### config.mk
export PLATFORM = asap7
export DESIGN_NAME = huff_code_accum_flat
export DESIGN_NICKNAME = d
export VERILOG_FILES = /design/src/rtl/huff_code_accum_if.sv /design/src/rtl/huff_code_accum.sv /design/src/flat_wrapper.sv
export SDC_FILE = /design/constraint.sdc
export NUM_CORES = 1
export LEC_CHECK = 0
export ABC_AREA = 1
export BUFFER_PORTS_ARGS = -buffer_cell BUFx3_ASAP7_75t_R
export CAP_MARGIN = 20
export CORE_MARGIN = 1
export CORE_UTILIZATION = 50
export CORNER = BC
export CTS_CLUSTER_SIZE = 40
export DETAILED_ROUTE_END_ITERATION = 12
export PLACE_DENSITY = 0.83
export SLEW_MARGIN = 30
export SYNTH_ARGS = -nofsm -noshare
export SYNTH_HDL_FRONTEND = slang
export SYNTH_SLANG_ARGS = --single-unit
### constraint.sdc
# times in ps, capacitances in fF
create_clock -name clk -period 393 [get_ports clk]
set_input_delay 78.6 -clock clk [delete_from_list [all_inputs] [get_ports clk]]
set_output_delay 78.6 -clock clk [all_outputs]
set_load 2 [all_outputs]
### src/rtl/huff_code_accum_if.sv
// Bit-serial accumulator bus: code-bit load and decoded-length consume towards the
// accumulator, accumulated bits, count and flags back.
interface huff_code_accum_if #(
  parameter int MAX_CODE = 9,
  parameter int CNT_W    = 4
);
  logic                load;
  logic                in_bit;
  logic                consume;
  logic [CNT_W-1:0]    consume_len;
  logic [MAX_CODE-1:0] bits;
  logic [CNT_W-1:0]    count;
  logic                full;
  logic                overflow;
  logic                in_ready;

  modport master (
    output load, in_bit, consume, consume_len,
    input  bits, count, full, overflow, in_ready
  );

  modport slave (
    input  load, in_bit, consume, consume_len,
    output bits, count, full, overflow, in_ready
  );
endinterface

### src/rtl/huff_code_accum.sv
// Huffman code-bit accumulator: one-cycle load latency, consume applied before load.
// in_ready drops when full unless a non-empty consume frees room; a load while full is dropped and sets overflow.
module huff_code_accum #(
  parameter int MAX_CODE  = 9,
  parameter int CNT_W     = 4,
  parameter int MSB_FIRST = 1
) (
  input  logic            clk,
  input  logic            reset,
  huff_code_accum_if.slave acc
);

  logic [MAX_CODE-1:0] bits_q, bits_d, post_bits;
  logic [CNT_W-1:0]    count_q, count_d, c_post, shamt;
  logic                full_q, full_d;
  logic                ovf_q, ovf_d;
  logic                cons_eff;

  always_comb begin
    cons_eff  = acc.consume && (acc.consume_len != '0);
    c_post    = count_q;
    if (cons_eff) begin
      c_post = (acc.consume_len < count_q) ? (count_q - acc.consume_len) : '0;
    end
    shamt     = count_q - c_post;

    // Oldest bit sits at count-1 (MSB-first) or at bit 0 (LSB-first).
    post_bits = '0;
    if (MSB_FIRST != 0) begin
      for (int i = 0; i < MAX_CODE; i++) begin
        if (i < int'(c_post)) post_bits[i] = bits_q[i];
      end
    end else begin
      post_bits = bits_q >> shamt;
    end

    bits_d  = post_bits;
    count_d = c_post;
    ovf_d   = cons_eff ? 1'b0 : ovf_q;

    if (acc.load) begin
      if (c_post < CNT_W'(MAX_CODE)) begin
        if (MSB_FIRST != 0) begin
          bits_d = {post_bits[MAX_CODE-2:0], acc.in_bit};
        end else begin
          for (int i = 0; i < MAX_CODE; i++) begin
            if (i == int'(c_post)) bits_d[i] = acc.in_bit;
          end
        end
        count_d = c_post + CNT_W'(1);
      end else begin
        ovf_d = 1'b1;
      end
    end

    full_d = (count_d == CNT_W'(MAX_CODE));
  end

  always_ff @(posedge clk or negedge reset) begin
    if (!reset) begin
      bits_q  <= '0;
      count_q <= '0;
      full_q  <= 1'b0;
      ovf_q   <= 1'b0;
    end else begin
      bits_q  <= bits_d;
      count_q <= count_d;
      full_q  <= full_d;
      ovf_q   <= ovf_d;
    end
  end

  assign acc.bits     = bits_q;
  assign acc.count    = count_q;
  assign acc.full     = full_q;
  assign acc.overflow = ovf_q;
  assign acc.in_ready = (count_q < CNT_W'(MAX_CODE)) || cons_eff;

endmodule

### src/flat_wrapper.sv
// flat-port wrapper written by rule: the top's interface ports become plain ports
module huff_code_accum_flat 
#(
  parameter int MAX_CODE  = 9,
  parameter int CNT_W     = 4,
  parameter int MSB_FIRST = 1
)
  (clk, reset, acc_load, acc_in_bit, acc_consume, acc_consume_len, acc_bits, acc_count, acc_full, acc_overflow, acc_in_ready);
  huff_code_accum_if #(.MAX_CODE(MAX_CODE), .CNT_W(CNT_W)) acc_i ();
  input  logic clk;
  input  logic reset;
  input wire logic [$bits(acc_i.load)-1:0] acc_load;
  input wire logic [$bits(acc_i.in_bit)-1:0] acc_in_bit;
  input wire logic [$bits(acc_i.consume)-1:0] acc_consume;
  input wire logic [$bits(acc_i.consume_len)-1:0] acc_consume_len;
  output wire logic [$bits(acc_i.bits)-1:0] acc_bits;
  output wire logic [$bits(acc_i.count)-1:0] acc_count;
  output wire logic [$bits(acc_i.full)-1:0] acc_full;
  output wire logic [$bits(acc_i.overflow)-1:0] acc_overflow;
  output wire logic [$bits(acc_i.in_ready)-1:0] acc_in_ready;
  assign acc_i.load = acc_load;
  assign acc_i.in_bit = acc_in_bit;
  assign acc_i.consume = acc_consume;
  assign acc_i.consume_len = acc_consume_len;
  assign acc_bits = acc_i.bits;
  assign acc_count = acc_i.count;
  assign acc_full = acc_i.full;
  assign acc_overflow = acc_i.overflow;
  assign acc_in_ready = acc_i.in_ready;
  huff_code_accum #(.MAX_CODE(MAX_CODE), .CNT_W(CNT_W), .MSB_FIRST(MSB_FIRST)) u_core (.clk(clk), .reset(reset), .acc(acc_i));
endmodule
* After elaboration in Yosys (flattened, before gate mapping)
Index checks and enable logic that the tools add are counted.
W data, S select, Z words.
** Storage, ports and cells
- Register bits :: 15
- Input bits :: 9
- Output and inout port bits :: 16
- Word-level logic and storage cells :: 40
** Cells by class
- Add/subtract/negate cells :: 2
- $lt $le $gt $ge :: 12
- Equal/unequal tests :: 1
- Mux-type cells :: 18
- Reductions and logical operators :: 3
** Operator list (number)
- $mux W9 :: 2
- $lt A3 B4 Y1 const A :: 4
- $mux W4 :: 4
- $mux W1 :: 12
- $lt A1 B4 Y1 const A :: 2
- $lt A2 B4 Y1 const A :: 2
- $lt A4 B4 Y1 const B :: 2
- $add A4 B1 Y4 const B :: 1
- $eq A4 B4 Y1 const B :: 1
- $lt A4 B4 Y1 :: 1
- $lt A4 B4 Y1 const A :: 1
- $reduce_bool A4 Y1 :: 1
- $sub A4 B4 Y4 :: 1
- $logic_and A1 B1 Y1 :: 1
- $logic_or A1 B1 Y1 :: 1

* Depth between registers and ports, before layout
Gate-level depths: netlist of run 1.
- Depth after elaboration :: 7
- Mapped depth :: 14
- Gate-level depth less buffers :: 14

* Worst setup path after synthesis of run 1
No wires, ideal clock.
- Path type :: input port to flip-flop
- Start point :: in acc_consume_len[0]
- End point :: reg u_core.bits_q[4] (netlist: u_core.acc.bits[4])
- Library setup time :: 14.9 ps
- Arrival :: 301.4 ps
- Data required time :: 378.1 ps
- Setup slack :: 76.7 ps
- Stages :: 14
- Path buffers :: 0
- Cell sequence :: NAND2x1 > FAx1 > INVx1 > FAx1 > INVx1 > NAND2x1 > NAND3x1 > INVx1 > AOI21x1 > AOI21x1 > INVx2 > NAND2x2 > NAND2x2 > NAND2x2
** On the way
- Longest elaborated chain between the ends :: 7
- Elaborated cells between the ends (all ways) :: 13
- Those cells by class :: 1 x add/sub; 4 x order compare; 6 x mux; 2 x reduce/logical
** Ends and longest elaborated chain
- start: declaration :: RTL line flat_wrapper.sv:15 : input wire logic [$bits(acc_i.consume_len)-1:0] acc_consume_len;
- $sub A4 B4 Y4, or another cell as far along :: RTL line huff_code_accum.sv:23 : c_post = (acc.consume_len < count_q) ? (count_q - acc.consume_len) : '0;
- $mux W4 or $logic_and A1 B1 Y1 (tied branches) :: RTL line huff_code_accum.sv:23, huff_code_accum.sv:20
- $mux W4 (*) :: RTL line huff_code_accum.sv:22 : if (cons_eff) begin
- $lt A3 B4 Y1 or $lt A2 B4 Y1 (tied branches) :: RTL line huff_code_accum.sv:31 : if (i < int'(c_post)) post_bits[i] = bits_q[i];
- $mux W1 :: RTL line huff_code_accum.sv:31
- $mux W9 :: RTL line huff_code_accum.sv:42 : if (c_post < CNT_W'(MAX_CODE)) begin
- $mux W9 (*) :: RTL line huff_code_accum.sv:41 : if (acc.load) begin
- net u_core.bits_d[4] :: RTL line huff_code_accum.sv:13 : logic [MAX_CODE-1:0] bits_q, bits_d, post_bits;
- end signal: assignment :: RTL line huff_code_accum.sv:66 : bits_q <= bits_d;
- end: declaration :: RTL line huff_code_accum.sv:13
The timed path passes the listed nets; every way through them passes the cells marked *.

* Worst setup path after layout of run 1
- Start point :: reg u_core.count_q[0] (netlist: u_core.acc.count[0])
- End point :: reg u_core.full_q (netlist: u_core.acc.full)
** On the way
- Longest elaborated chain between the ends :: 7
- Elaborated cells between the ends (all ways) :: 9
- Those cells by class :: 2 x add/sub; 2 x order compare; 1 x eq/ne; 4 x mux
** Ends and longest elaborated chain
- start: declaration :: RTL line huff_code_accum.sv:14 : logic [CNT_W-1:0] count_q, count_d, c_post, shamt;
- start signal: assignment :: RTL line huff_code_accum.sv:67 : count_q <= count_d;
- $sub A4 B4 Y4 or $lt A4 B4 Y1 (tied branches) :: RTL line huff_code_accum.sv:23
- $mux W4 :: RTL line huff_code_accum.sv:23
- $mux W4 (*) :: RTL line huff_code_accum.sv:22
- $add A4 B1 Y4 or $lt A4 B4 Y1 (tied branches) :: RTL line huff_code_accum.sv:50, huff_code_accum.sv:42
- $mux W4 :: RTL line huff_code_accum.sv:42
- $mux W4 (*) :: RTL line huff_code_accum.sv:41
- $eq A4 B4 Y1 (*) :: RTL line huff_code_accum.sv:56 : full_d = (count_d == CNT_W'(MAX_CODE));
- net u_core.full_d :: RTL line huff_code_accum.sv:15 : logic full_q, full_d;
- end signal: assignment :: RTL line huff_code_accum.sv:68 : full_q <= full_d;
- end: declaration :: RTL line huff_code_accum.sv:15
Marked as above.

==> results by group, run 1 <==
Die
  – Die Wd: 8.292 µm
  – Starting density of the core: 50.90%
  – Cell Rows: 23
  – Floorplan Core Area: 38.90 µm²
  – Die Y: 8.292 µm
  – Die ar.: 68.76 µm²
  – I/O pin count: 25

Synthesis
  – Post-synthesis sequential area ratio: 28.72%
  – Synth Area per Inst: 0.1186 µm²
  – Post-Syn Instances: 167
  – Yosys warns: 1
  – Synth Register Bits: 15
  – Post-synth cell types: 20
  – Mapped cell area: 19.80 µm²

Clock network
  – Latest clock arrival within the worst-skew pair: 32 ps
  – Clock transition at path regs: 20 ps
  – CTS buffer count: 3
  – H-Tree Depth: 1
  – TritonCTS clock tree: done
  – Cts hold-fix bufs: 0
  – Post-CTS Setup Bufs: 0
  – Root Buffer Master: BUFx2
  – Max clock buf depth: 2
  – # clock sinks: 15
  – CTS resizes: 0

Setup path
  – Critical path arrival: 335 ps
  – Crit start category: register
  – R2R depth: 14
  – Critical Path RT: 414 ps
  – Crit Path Category: reg2reg
  – Crit path capture type: register
  – CP Max Fanout: 10

Power
  – Power Dens Cells: 10700 nW/µm²
  – Leak: 12.71 nW
  – Peak VDD IR: 0.002492 V

Placement
  – Routability cong.: 0.4890
  – Hpwl dp: 268.5 µm
  – PortBufs: 24
  – Dpl cells: 247

Layout
  – Synth-to-layout area growth: 19.14%
  – Share of layout cells above drive strength 1: 25.85%
  – Multi-input logic area: 11.23 µm²
  – Final #Nets: 217
  – Final Non-Filler Cells: 251
  – FF+latch area: 5.686 µm²
  – Post-layout util: 60.64%
  – Fillers: 242
  – # diodes: 0

Routing
  – Initial drt markers: 26
  – Total wire length: 314 µm
  – WL/cell: 1.251 µm
  – Residual DRC: 0
  – Initial DRT Pass Iterations: 2
  – Detail Route M4 WL: 21 µm
  – Via Count: 1298
  – Routed M2 length: 115 µm
  – Antenna Violating Nets Remaining: 0
  – Average vias per placed instance: 5.171
  – WL M3: 166 µm

Timing
  – Layout Skew: 2.072 ps
  – Final Cycle Share: 80.09%
  – Fmax: 3177 MHz
  – RSZ-0062 raised after global routing: false
  – Slew Viols, Final: 0
  – Worst slew pin tran: 68.38 ps
  – Fin. Hold Viols: 0
  – Setup TNS: 0 ps
  – Crit path time final: 314.8 ps
  – # setup viols final: 0
  – Worst slew margin: 78.63%

Outcome
  – Outcome: finished, final reports clean

GRT
  – Vias in the first global route: 1350
  – First-pass GRT wire length: 568 µm
  – Largest net degree at the start of global routing: 16
  – Global-route usage over all layers: 6.423%
  – Remaining Overflow, GRT: 0

Worst hold path
  – Min-delay worst type: in2async

Run
  – Max-Cap Viols: 0
## layer usage
| metal | global-route usage, % | part of all wire, % | vias up |
|---|---|---|---|
| M6 | 0 | 0 | 0 |
| M2 | 12.53 | 37 | 691 |
| M3 | 14.15 | 53 | 45 |
| M1 | - | - | 546 |
| M4 | 2.134 | 6.7 | 16 |
| M7 | 0 | 0 | - |
| M5 | 2.370 | 3.5 | 0 |
## path summary, 6_finish.rpt
kind	start	endpoint	slack, ps
max	u_core.acc.count[0]$_DFF_PN0_	u_core.acc.full$_DFF_PN0_	78
min	reset	u_core.acc.bits[4]$_DFF_PN0_	43
max reg2reg	u_core.acc.count[0]$_DFF_PN0_	u_core.acc.full$_DFF_PN0_	78
min reg2reg	u_core.acc.overflow$_DFF_PN0_	u_core.acc.overflow$_DFF_PN0_	49
max in group asynchronous	reset	u_core.acc.full$_DFF_PN0_	338
min in group clk	u_core.acc.overflow$_DFF_PN0_	u_core.acc.overflow$_DFF_PN0_	49
## flip-flops by register name (all words and copies together) (netlist names)
| signal | flops |
|---|---|
| u_core.acc.bits | 9 |
| u_core.acc.count | 4 |
| u_core.acc.full | 1 |
| u_core.acc.overflow | 1 |
## through the flow
stage	instance area, µm²	hold slack (ps)	setup WS [ps]	power [mW]
6_report	23.59	42.92	78.24	0.2524
5_1_grt	23.59	41.89	65.20	0.2637
4_1_cts	23.59	43.85	78.17	0.2543
3_5_place_dp	23.30	49.03	47.33	0.2226
3_3_place_gp	23.30	49.80	51.37	0.2212
2_1_floorplan	20.41	48.39	76.67	0.2005
## logic make-up (layout without fill, tap and decap cells)
kind of cell	Yosys count	count (layout)	share of synthesized area, %
simple gates	49	49	26.07
xor+xnor	7	7	5.670
compound gates	39	39	22.90
flops	15	15	28.72
other cells	1	15	0.2209
fa+ha+maj	2	2	2.062
buf+inv	54	78	14.36
## layout make-up
class	instances	share of cell area (%)
multi-input combinational	97	47.59
sequential	15	24.10
inverter	49	9.333
timing repair buffer	25	9.271
tap	46	5.686
tie	15	2.781
clock buffer	4	1.236
## critical path, cell delays in order, from the launching register on
cell	delay [ps]
DFFASRHQNx1	58
NAND2x1	18
FAx1	21
INVx1	23
FAx1	23
INVx1	12
NAND2x1	9
NAND3x1	16
INVx1	11
AOI21x1	30
AOI21x1	17
BUFx3	25
OAI21x1	16
NAND2x2	12
NOR2x2	7
## placed cells by master, fill, tap and decap left out
cell,count
INVx1,45
BUFx3,25
TIEHIx1,15
XOR2x2,3
NAND3x1,4
AOI21x1,13
OAI21x1,24
DFFASRHQNx1,15
AND2x2,3
AO22x1,1
NAND2x2,5
XNOR2x2,4
NOR2x2,5
NOR2x1,14
AO21x1,1
INVx2,4
BUFx2,4
NAND2x1,18
FAx1,2
## synthesized netlist by cell type
| cell | number | area [µm²] |
|---|---|---|
| XNOR2x2 | 4 | 0.6415 |
| DFFASRHQNx1 | 15 | 5.686 |
| AND2x2 | 3 | 0.2624 |
| AO22x1 | 1 | 0.1312 |
| BUFx4f | 1 | 0.1166 |
| NAND3x1 | 4 | 0.6415 |
| NOR2x2 | 5 | 0.7290 |
| AO21x1 | 1 | 0.08748 |
| TIEHIx1 | 1 | 0.04374 |
| AOI21x1 | 13 | 1.516 |
| BUFx6f | 3 | 0.4374 |
| NAND2x2 | 5 | 0.7290 |
| INVx2 | 4 | 0.2333 |
| NAND2x1 | 18 | 1.575 |
| OAI21x1 | 24 | 2.799 |
| NOR2x1 | 14 | 1.225 |
| FAx1 | 2 | 0.4082 |
| BUFx3 | 1 | 0.08748 |
| XOR2x2 | 3 | 0.4811 |
| INVx1 | 45 | 1.968 |
## where the power goes
group          leakage [nW]  internal [mW]  total [mW]  switching, mW
Sequential             1.55         0.0485      0.0598         0.0112
Combinational          11.0         0.0600       0.161          0.101
Clock                 0.174         0.0136      0.0321         0.0185
(Power assumes the default switching activity.)
==> run 2: changes to the inputs <==
--- a/config.mk
+++ b/config.mk
@@ -5,7 +5,7 @@
 export SDC_FILE = /design/constraint.sdc
 export NUM_CORES = 1
 export LEC_CHECK = 0
-export ABC_AREA = 1
+export ABC_AREA = 0
 export BUFFER_PORTS_ARGS = -buffer_cell BUFx3_ASAP7_75t_R
 export CAP_MARGIN = 20
 export CORE_MARGIN = 1
@@ -13,7 +13,7 @@
 export CORNER = BC
 export CTS_CLUSTER_SIZE = 40
 export DETAILED_ROUTE_END_ITERATION = 12
-export PLACE_DENSITY = 0.83
+export PLACE_DENSITY = 0.86
 export SLEW_MARGIN = 30
 export SYNTH_ARGS = -nofsm -noshare
 export SYNTH_HDL_FRONTEND = slang
==> constraint.sdc (replaced) <==
# times in ps, capacitances in fF
create_clock -name clk -period 280 [get_ports clk]
set_input_delay 56 -clock clk [delete_from_list [all_inputs] [get_ports clk]]
set_output_delay 56 -clock clk [all_outputs]
set_load 2 [all_outputs]
==> run 2 against run 1 <==
- the flow now finishes with violations (setup timing)
- sequential power grew 43%
- worst hold slack lost 22 ps
- critical path depth decreased by 3
- synthesized cell count decreased by 20%
- combinational power up 110%
- via count grew 17%
- routed wire length up 28%
- worst setup slack worse by 83 ps
- sequential share of layout area fell by 0.68 points
==> results by group, run 2 <==
Setup path
  – Crit start category: register (unchanged)
  – CP Max Fanout: 6 (was 10)
  – Critical path arrival: 304 ps (was 335 ps)
  – Crit Path Category: reg2reg (unchanged)
  – R2R depth: 11 (was 14)
  – Critical Path RT: 300 ps (was 414 ps)
  – Crit path capture type: register (unchanged)

GRT
  – First-pass GRT wire length: 628 µm (was 568 µm)
  – Largest net degree at the start of global routing: 16 (unchanged)
  – Global-route usage over all layers: 7.545% (was 6.423%)
  – Vias in the first global route: 1437 (was 1350)
  – Remaining Overflow, GRT: 0 (unchanged)

Die
  – Die Wd: 8.063 µm (was 8.292 µm)
  – Starting density of the core: 51.64% (was 50.90%)
  – Die Y: 8.063 µm (was 8.292 µm)
  – Cell Rows: 22 (was 23)
  – I/O pin count: 25 (unchanged)
  – Die ar.: 65.01 µm² (was 68.76 µm²)
  – Floorplan Core Area: 35.60 µm² (was 38.90 µm²)

Layout
  – Commonest cells after routing, fill and taps aside: BUFx3, INVx1, DFFASRHQNx1, TIEHIx1, AO21x1 (was INVx1, BUFx3, OAI21x1, NAND2x1)
  – Most common cell after layout, fill and taps aside: BUFx3 (was INVx1)
  – Multi-input logic area: 11.01 µm² (was 11.23 µm²)
  – Share of layout cells above drive strength 1: 45.03% (was 25.85%)
  – Fillers: 166 (was 242)
  – Max reg flops: 9 (unchanged)
  – Final #Nets: 203 (was 217)
  – Synth-to-layout area growth: 32.04% (was 19.14%)
  – # diodes: 0 (unchanged)
  – FF+latch area: 5.686 µm² (unchanged)
  – Post-layout util: 68.18% (was 60.64%)

Clock network
  – # clock sinks: 15 (unchanged)
  – H-Tree Depth: 1 (unchanged)
  – TritonCTS clock tree: done (unchanged)
  – Latest clock arrival within the worst-skew pair: 32 ps (about the same)
  – CTS buffer count: 3 (unchanged)
  – Max clock buf depth: 2 (unchanged)
  – Root Buffer Master: BUFx2 (unchanged)
  – Clock transition at path regs: 20 ps (about the same)
  – Cts hold-fix bufs: 0 (unchanged)

Run
  – Max-Cap Viols: 0 (unchanged)

Synthesis
  – Top-count cell post-synth: INVx1 (unchanged)
  – Most frequently used flop master after synthesis: DFFASRHQNx1 (unchanged)
  – Post-synth cell types: 37 (was 20)
  – Synth top area share: 30.93% (was 28.72%)
  – Synth Area per Inst: 0.1372 µm² (was 0.1186 µm²)
  – Post-synthesis sequential area ratio: 30.93% (was 28.72%)
  – Most frequent cells after synthesis: INVx1, DFFASRHQNx1, AO21x1, AND2x2, XNOR2x2 (was INVx1, OAI21x1, NAND2x1, DFFASRHQNx1, NOR2x1)
  – Synth Register Bits: 15 (unchanged)
  – Area leader, netlist: DFFASRHQNx1 (unchanged)
  – Synth top area cells: DFFASRHQNx1, XNOR2x2, INVx1, AO21x1, AND2x2 (was DFFASRHQNx1, OAI21x1, INVx1, NAND2x1, AOI21x1)
  – Yosys warns: 1 (unchanged)
  – Post-Syn Instances: 134 (was 167)
  – Mapped cell area: 18.39 µm² (was 19.80 µm²)
  – Async set-or-reset flop fraction in the synthesized netlist: 100.0% (unchanged)

Routing
  – Initial drt markers: 54 (was 26)
  – Residual DRC: 0 (unchanged)
  – Average vias per placed instance: 6.438 (was 5.171)
  – Antenna Violating Nets Remaining: 0 (unchanged)
  – Via Count: 1513 (was 1298)
  – Initial DRT Pass Iterations: 2 (unchanged)
  – Total wire length: 402 µm (was 314 µm)
  – WL/cell: 1.711 µm (was 1.251 µm)

Timing
  – Slew Viols, Final: 0 (unchanged)
  – Worst slew pin tran: 63.63 ps (was 68.38 ps)
  – Worst slew margin: 80.12% (was 78.63%)
  – RSZ-0062 raised after global routing: true (was false)
  – Fmax: 3511 MHz (was 3177 MHz)
  – # setup viols final: 5 (was 0)
  – Final Cycle Share: 101.7% (was 80.09%)
  – Setup ws final: -4.782 ps (was 78.24 ps)
  – Fin. Hold Viols: 0 (unchanged)
  – Layout Skew: 2.114 ps (was 2.072 ps)
  – Worst hold slack: 20.71 ps (was 42.92 ps)
  – Crit path time final: 284.8 ps (was 314.8 ps)

Outcome
  – Failing checks: setup timing
  – Outcome: finished with violations (was finished, final reports clean)

Power
  – Peak VDD IR: 0.004573 V (was 0.002492 V)
  – Leak: 15.22 nW (was 12.71 nW)
  – Power Dens Cells: 19970 nW/µm² (was 10700 nW/µm²)

Placement
  – Hpwl dp: 316.1 µm (was 268.5 µm)
  – PortBufs: 24 (unchanged)
  – Routability cong.: 0.5410 (was 0.4890)

Worst hold path
  – Min-delay worst type: in2async (unchanged)
-- run 2: cell count changes after synthesis, moves of 6 or more --
cell	change
INVx1	-24
OAI21x1	-21
NOR2x1	-14
NAND2x1	-13
AOI21x1	-10
AO21x1	+8
AND3x1	+6
-- run 2: path summary, 6_finish.rpt --
| kind | startpoint | to | slack, ps |
|---|---|---|---|
| min in group clk | u_core.acc.bits[8]$_DFF_PN0_ | u_core.acc.bits[8]$_DFF_PN0_ | 39 |
| hold reg to reg | u_core.acc.bits[8]$_DFF_PN0_ | u_core.acc.bits[8]$_DFF_PN0_ | 39 |
| hold / removal | reset | u_core.acc.bits[6]$_DFF_PN0_ | 21 |
| setup / recovery | u_core.acc.count[1]$_DFF_PN0_ | u_core.acc.bits[2]$_DFF_PN0_ | -5 |
| max in group asynchronous | reset | u_core.acc.count[2]$_DFF_PN0_ | 249 |
| setup reg to reg | u_core.acc.count[1]$_DFF_PN0_ | u_core.acc.bits[2]$_DFF_PN0_ | -5 |
-- run 2: per-stage QoR --
step	setup TNS [ps]	setup slack [ps]	instance area, µm²	instances	power [mW]
after global placement	-69.09	-10.41	23.53	229	0.4090
after CTS	-1.922	-1.751	23.98	233	0.4801
after detailed placement	-130.0	-17.11	23.53	229	0.4143
after global routing	-64.62	-11.02	24.28	235	0.4996
after floorplan	-95.62	-17.28	19.01	148	0.3261
final	-14.93	-4.782	24.28	235	0.4848
-- run 2: cells by family after synthesis --
logic type      count (synthesis)  share of synthesized area (%)
buf+inv                        28                          9.278
simple gates                   34                          17.76
other cells                     1                         0.2379
fa+ha+maj                       3                          2.934
xor+xnor                       12                          10.79
flops                          15                          30.93
compound gates                 41                          28.07
-- run 2: layout make-up --
| class | count | area share (%) |
|---|---|---|
| inverters | 21 | 3.844 |
| tie cells | 15 | 2.703 |
| well taps | 44 | 5.285 |
| multi-input cells | 90 | 45.35 |
| flip-flops and latches | 15 | 23.42 |
| clock buffers | 4 | 1.862 |
| repair buffers | 46 | 17.54 |
-- run 2: repair_timing --
| item | 4_1_cts | 5_1_grt |
|---|---|---|
| setup buffers | 0 | 2 |
| resized for setup | 0 | 3 |
| pin swaps | 0 | 1 |
| setup endpoints to repair | 3 | 10 |
-- run 2: metal layers --
metal / global-route usage, % / wire length, µm
M2: 14.80 / 123
M4: 2.769 / 52
M5: 2.974 / 17
M7: 0 / 0
M3: 16.17 / 208
M6: 0 / 0
-- run 2: power breakdown --
part / internal, mW / switching (mW)
combinational: 0.176 / 0.158
clock: 0.0385 / 0.0271
sequential: 0.0752 / 0.0106
total: 0.289 / 0.196
-- run 2: critical path, cell delays in order, from the launching register on --
cell and delay [ps]:
DFFASRHQNx1 48, INVx2 12, FAx1 22, INVx1 13, FAx1 43, INVx1 16, NAND3x1 11, OA31x2 19
AO32x2 32, BUFx6f 18, AO32x1 25, AOI21x1 10
==> run 3: changes to the inputs <==
--- a/config.mk
+++ b/config.mk
@@ -9,11 +9,11 @@
 export BUFFER_PORTS_ARGS = -buffer_cell BUFx3_ASAP7_75t_R
 export CAP_MARGIN = 20
 export CORE_MARGIN = 1
-export CORE_UTILIZATION = 50
+export CORE_UTILIZATION = 35
 export CORNER = BC
 export CTS_CLUSTER_SIZE = 40
 export DETAILED_ROUTE_END_ITERATION = 12
-export PLACE_DENSITY = 0.86
+export PLACE_DENSITY = 0.68
 export SLEW_MARGIN = 30
 export SYNTH_ARGS = -nofsm -noshare
 export SYNTH_HDL_FRONTEND = slang
==> run 3 against run 2 <==
- the run now ends clean
- power down 3.7%
- sequential power is essentially flat
- die area rose by 32%
- clock-buffer cell count unchanged
- register-to-register slack improved by 9 ps
- critical path depth stayed put
- cell count up 4.3%
- first-iteration DRC count down 46%
- flip-flop and latch count did not move
- routed wire length is 0.50% lower
- worst hold slack improved by 0.56 ps
- design area increased by 0.90%
- critical endpoint is now u_core.acc.bits[5]$_DFF_PN0_
- largest power group unchanged
==> results by group, run 3 (synthesis results as in run 2) <==
Outcome
  – Outcome: finished, final reports clean (was finished with violations)

Timing
  – Worst slew pin tran: 62.20 ps (was 63.63 ps)
  – # setup viols final: 0 (was 5)
  – Crit path time final: 276.0 ps (was 284.8 ps)
  – RSZ-0062 raised after global routing: true (unchanged)
  – Layout Skew: 2.548 ps (was 2.114 ps)
  – Fmax: 3623 MHz (was 3511 MHz)
  – Slew Viols, Final: 0 (unchanged)
  – Worst slew margin: 80.56% (was 80.12%)
  – Setup TNS: 0 ps (was -14.93 ps)
  – Final Cycle Share: 98.56% (was 101.7%)
  – Setup ws final: 4.019 ps (was -4.782 ps)
  – Fin. Hold Viols: 0 (unchanged)

Setup path
  – Critical Path RT: 299 ps (was 300 ps)
  – Critical path's top delay family: compound AO/OA/AOI/OAI gates (unchanged)
  – Slowest CP cell: DFFASRHQNx1 (unchanged)
  – Crit Path Category: reg2reg (unchanged)
  – Worst path depth: 11 (unchanged)
  – Crit path capture type: register (unchanged)
  – CP Max Fanout: 5 (was 6)
  – CP peak stage delay: 47 ps (was 48 ps)
  – CP bufs+invs: 4 (unchanged)
  – R2R depth: 11 (unchanged)
  – Critical path arrival: 295 ps (was 304 ps)
  – Crit start category: register (unchanged)
  – Crit-path cells: INVx2 > FAx1 > INVx1 > FAx1 > INVx1 > NAND3x1 > OA31x2 > AO32x2 > BUFx3 > AOI211x1 > AO21x1 (was INVx2 > FAx1 > INVx1 > FAx1 > INVx1 > NAND3x1 > OA31x2 > AO32x2 > BUFx6f > AO32x1 > AOI21x1)

Die
  – Floorplan Core Area: 50.42 µm² (was 35.60 µm²)
  – Die Y: 9.247 µm (was 8.063 µm)
  – Die Wd: 9.247 µm (was 8.063 µm)
  – Starting density of the core: 36.47% (was 51.64%)
  – Die ar.: 85.51 µm² (was 65.01 µm²)
  – Cell Rows: 26 (was 22)
  – I/O pin count: 25 (unchanged)

Power
  – Flop pwr share: 18.4% (was 17.7%)
  – Logic pwr share: 72.1% (was 68.8%)
  – Leak: 14.88 nW (was 15.22 nW)
  – Clock network power share: 9.5% (was 13.5%)
  – Pint: 0.2736 mW (was 0.2892 mW)
  – Sw frac: 41.42% (was 40.33%)
  – Sw power: 0.1934 mW (was 0.1955 mW)
  – Peak VDD IR: 0.002630 V (was 0.004573 V)
  – Power Dens Cells: 19070 nW/µm² (was 19970 nW/µm²)

GRT
  – Remaining Overflow, GRT: 0 (unchanged)
  – Global-route usage over all layers: 5.962% (was 7.545%)
  – Largest net degree at the start of global routing: 16 (unchanged)
  – First-pass GRT wire length: 654 µm (was 628 µm)
  – Vias in the first global route: 1400 (was 1437)

Layout
  – Share of layout cells above drive strength 1: 45.08% (was 45.03%)
  – Commonest cells after routing, fill and taps aside: BUFx3, INVx1, DFFASRHQNx1, TIEHIx1, AO21x1 (unchanged)
  – Fillers: 277 (was 166)
  – Synth-to-layout area growth: 33.23% (was 32.04%)
  – Max reg flops: 9 (unchanged)
  – # diodes: 0 (unchanged)
  – Final #Nets: 205 (was 203)
  – Most common cell after layout, fill and taps aside: BUFx3 (unchanged)

Clock network
  – CTS buffer count: 3 (unchanged)
  – Clock transition at path regs: 20 ps (about the same)
  – H-Tree Depth: 1 (unchanged)
  – TritonCTS clock tree: done (unchanged)
  – Cts hold-fix bufs: 0 (unchanged)
  – Latest clock arrival within the worst-skew pair: 32 ps (about the same)
  – # clock sinks: 15 (unchanged)
  – Max clock buf depth: 2 (unchanged)
  – Root Buffer Master: BUFx2 (unchanged)

Run
  – Max-Cap Viols: 0 (unchanged)

Placement
  – PortBufs: 24 (unchanged)
  – Hpwl dp: 315.7 µm (was 316.1 µm)
  – Routability cong.: 0.4958 (was 0.5410)
  – Post-placement setup slack: -16.76 ps (was -17.11 ps)

Routing
  – Average vias per placed instance: 6.024 (was 6.438)
  – Initial drt markers: 29 (was 54)
  – Via Count: 1476 (was 1513)
  – Total wire length: 400 µm (was 402 µm)
  – Residual DRC: 0 (unchanged)
  – Initial DRT Pass Iterations: 2 (unchanged)
  – WL/cell: 1.633 µm (was 1.711 µm)
  – Antenna Violating Nets Remaining: 0 (unchanged)

Worst hold path
  – Min-delay worst type: in2async (unchanged)
==> run 3: changes by cell type in the layout (fill, tap and decap cells not counted) <==
| cell | delta |
|---|---|
| BUFx2 | +1 |
| BUFx3 | +3 |
| BUFx12 | -1 |
| BUFx6f | -2 |
| AND2x2 | -1 |
| AND2x4 | +1 |
| AO32x1 | +1 |
==> run 3: power groups by stage <==
| stage | sequential (mW) | clock, mW | combinational, mW |
|---|---|---|---|
| final | 0.0859 | 0.0444 | 0.337 |
| after global routing | 0.0868 | 0.0469 | 0.349 |
| after CTS | 0.0861 | 0.0450 | 0.332 |
| after detailed placement | 0.0879 | 0 | 0.328 |
| after global placement | 0.0876 | 0 | 0.328 |
| after floorplan | 0.0864 | 0 | 0.240 |
==> run 3: repair_timing <==
action | in CTS | in global routing
endpoints found under the setup margin | 4 | 10
gates cloned | 1 | 0
gates resized for setup | 0 | 2
pin swaps | 2 | 7
setup buffers | 0 | 1
hold endpoints to repair | 0 | 0
==> run 3: area by class of cell <==
| cell class | instances | area (µm²) | area share [%] |
|---|---|---|---|
| inverters | 21 | 0.9331 | 3.810 |
| tie cells | 15 | 0.6561 | 2.679 |
| repair buffers | 47 | 4.228 | 17.26 |
| well taps | 52 | 1.516 | 6.190 |
| clock buffers | 4 | 0.2916 | 1.190 |
| flip-flops and latches | 15 | 5.686 | 23.21 |
| multi-input cells | 91 | 11.18 | 45.65 |
==> run 3: per-stage QoR <==
stage          total power, mW  std cells  util [%]  area [µm²]  hold WS [ps]
2_1_floorplan           0.3261        148         -       19.01         37.26
3_3_place_gp            0.4154        239     47.37       23.88         38.61
3_5_place_dp            0.4162        239     47.37       23.88         39.07
4_1_cts                 0.4631        244     48.18       24.29         21.70
5_1_grt                 0.4829        245     48.58       24.49         21.21
6_report                0.4670        245     48.58       24.49         21.27
==> run 3: layer usage <==
layer | GRT usage [%] | up-vias | wire, µm
M1 | - | 565 | -
M2 | 13.19 | 800 | 145
M3 | 12.26 | 91 | 208
M4 | 1.889 | 20 | 33
M5 | 1.529 | 0 | 13
M6 | 0 | 0 | 0
M7 | 0 | - | 0
==> run 3: worst paths after layout <==
path | start | to | slack (ps)
min | reset | u_core.acc.bits[2]$_DFF_PN0_ | 21
min in group clk | u_core.acc.overflow$_DFF_PN0_ | u_core.acc.overflow$_DFF_PN0_ | 39
min reg2reg | u_core.acc.overflow$_DFF_PN0_ | u_core.acc.overflow$_DFF_PN0_ | 39
max | u_core.acc.count[1]$_DFF_PN0_ | u_core.acc.bits[5]$_DFF_PN0_ | 4
max reg2reg | u_core.acc.count[1]$_DFF_PN0_ | u_core.acc.bits[5]$_DFF_PN0_ | 4
max in group asynchronous | reset | u_core.acc.bits[6]$_DFF_PN0_ | 248
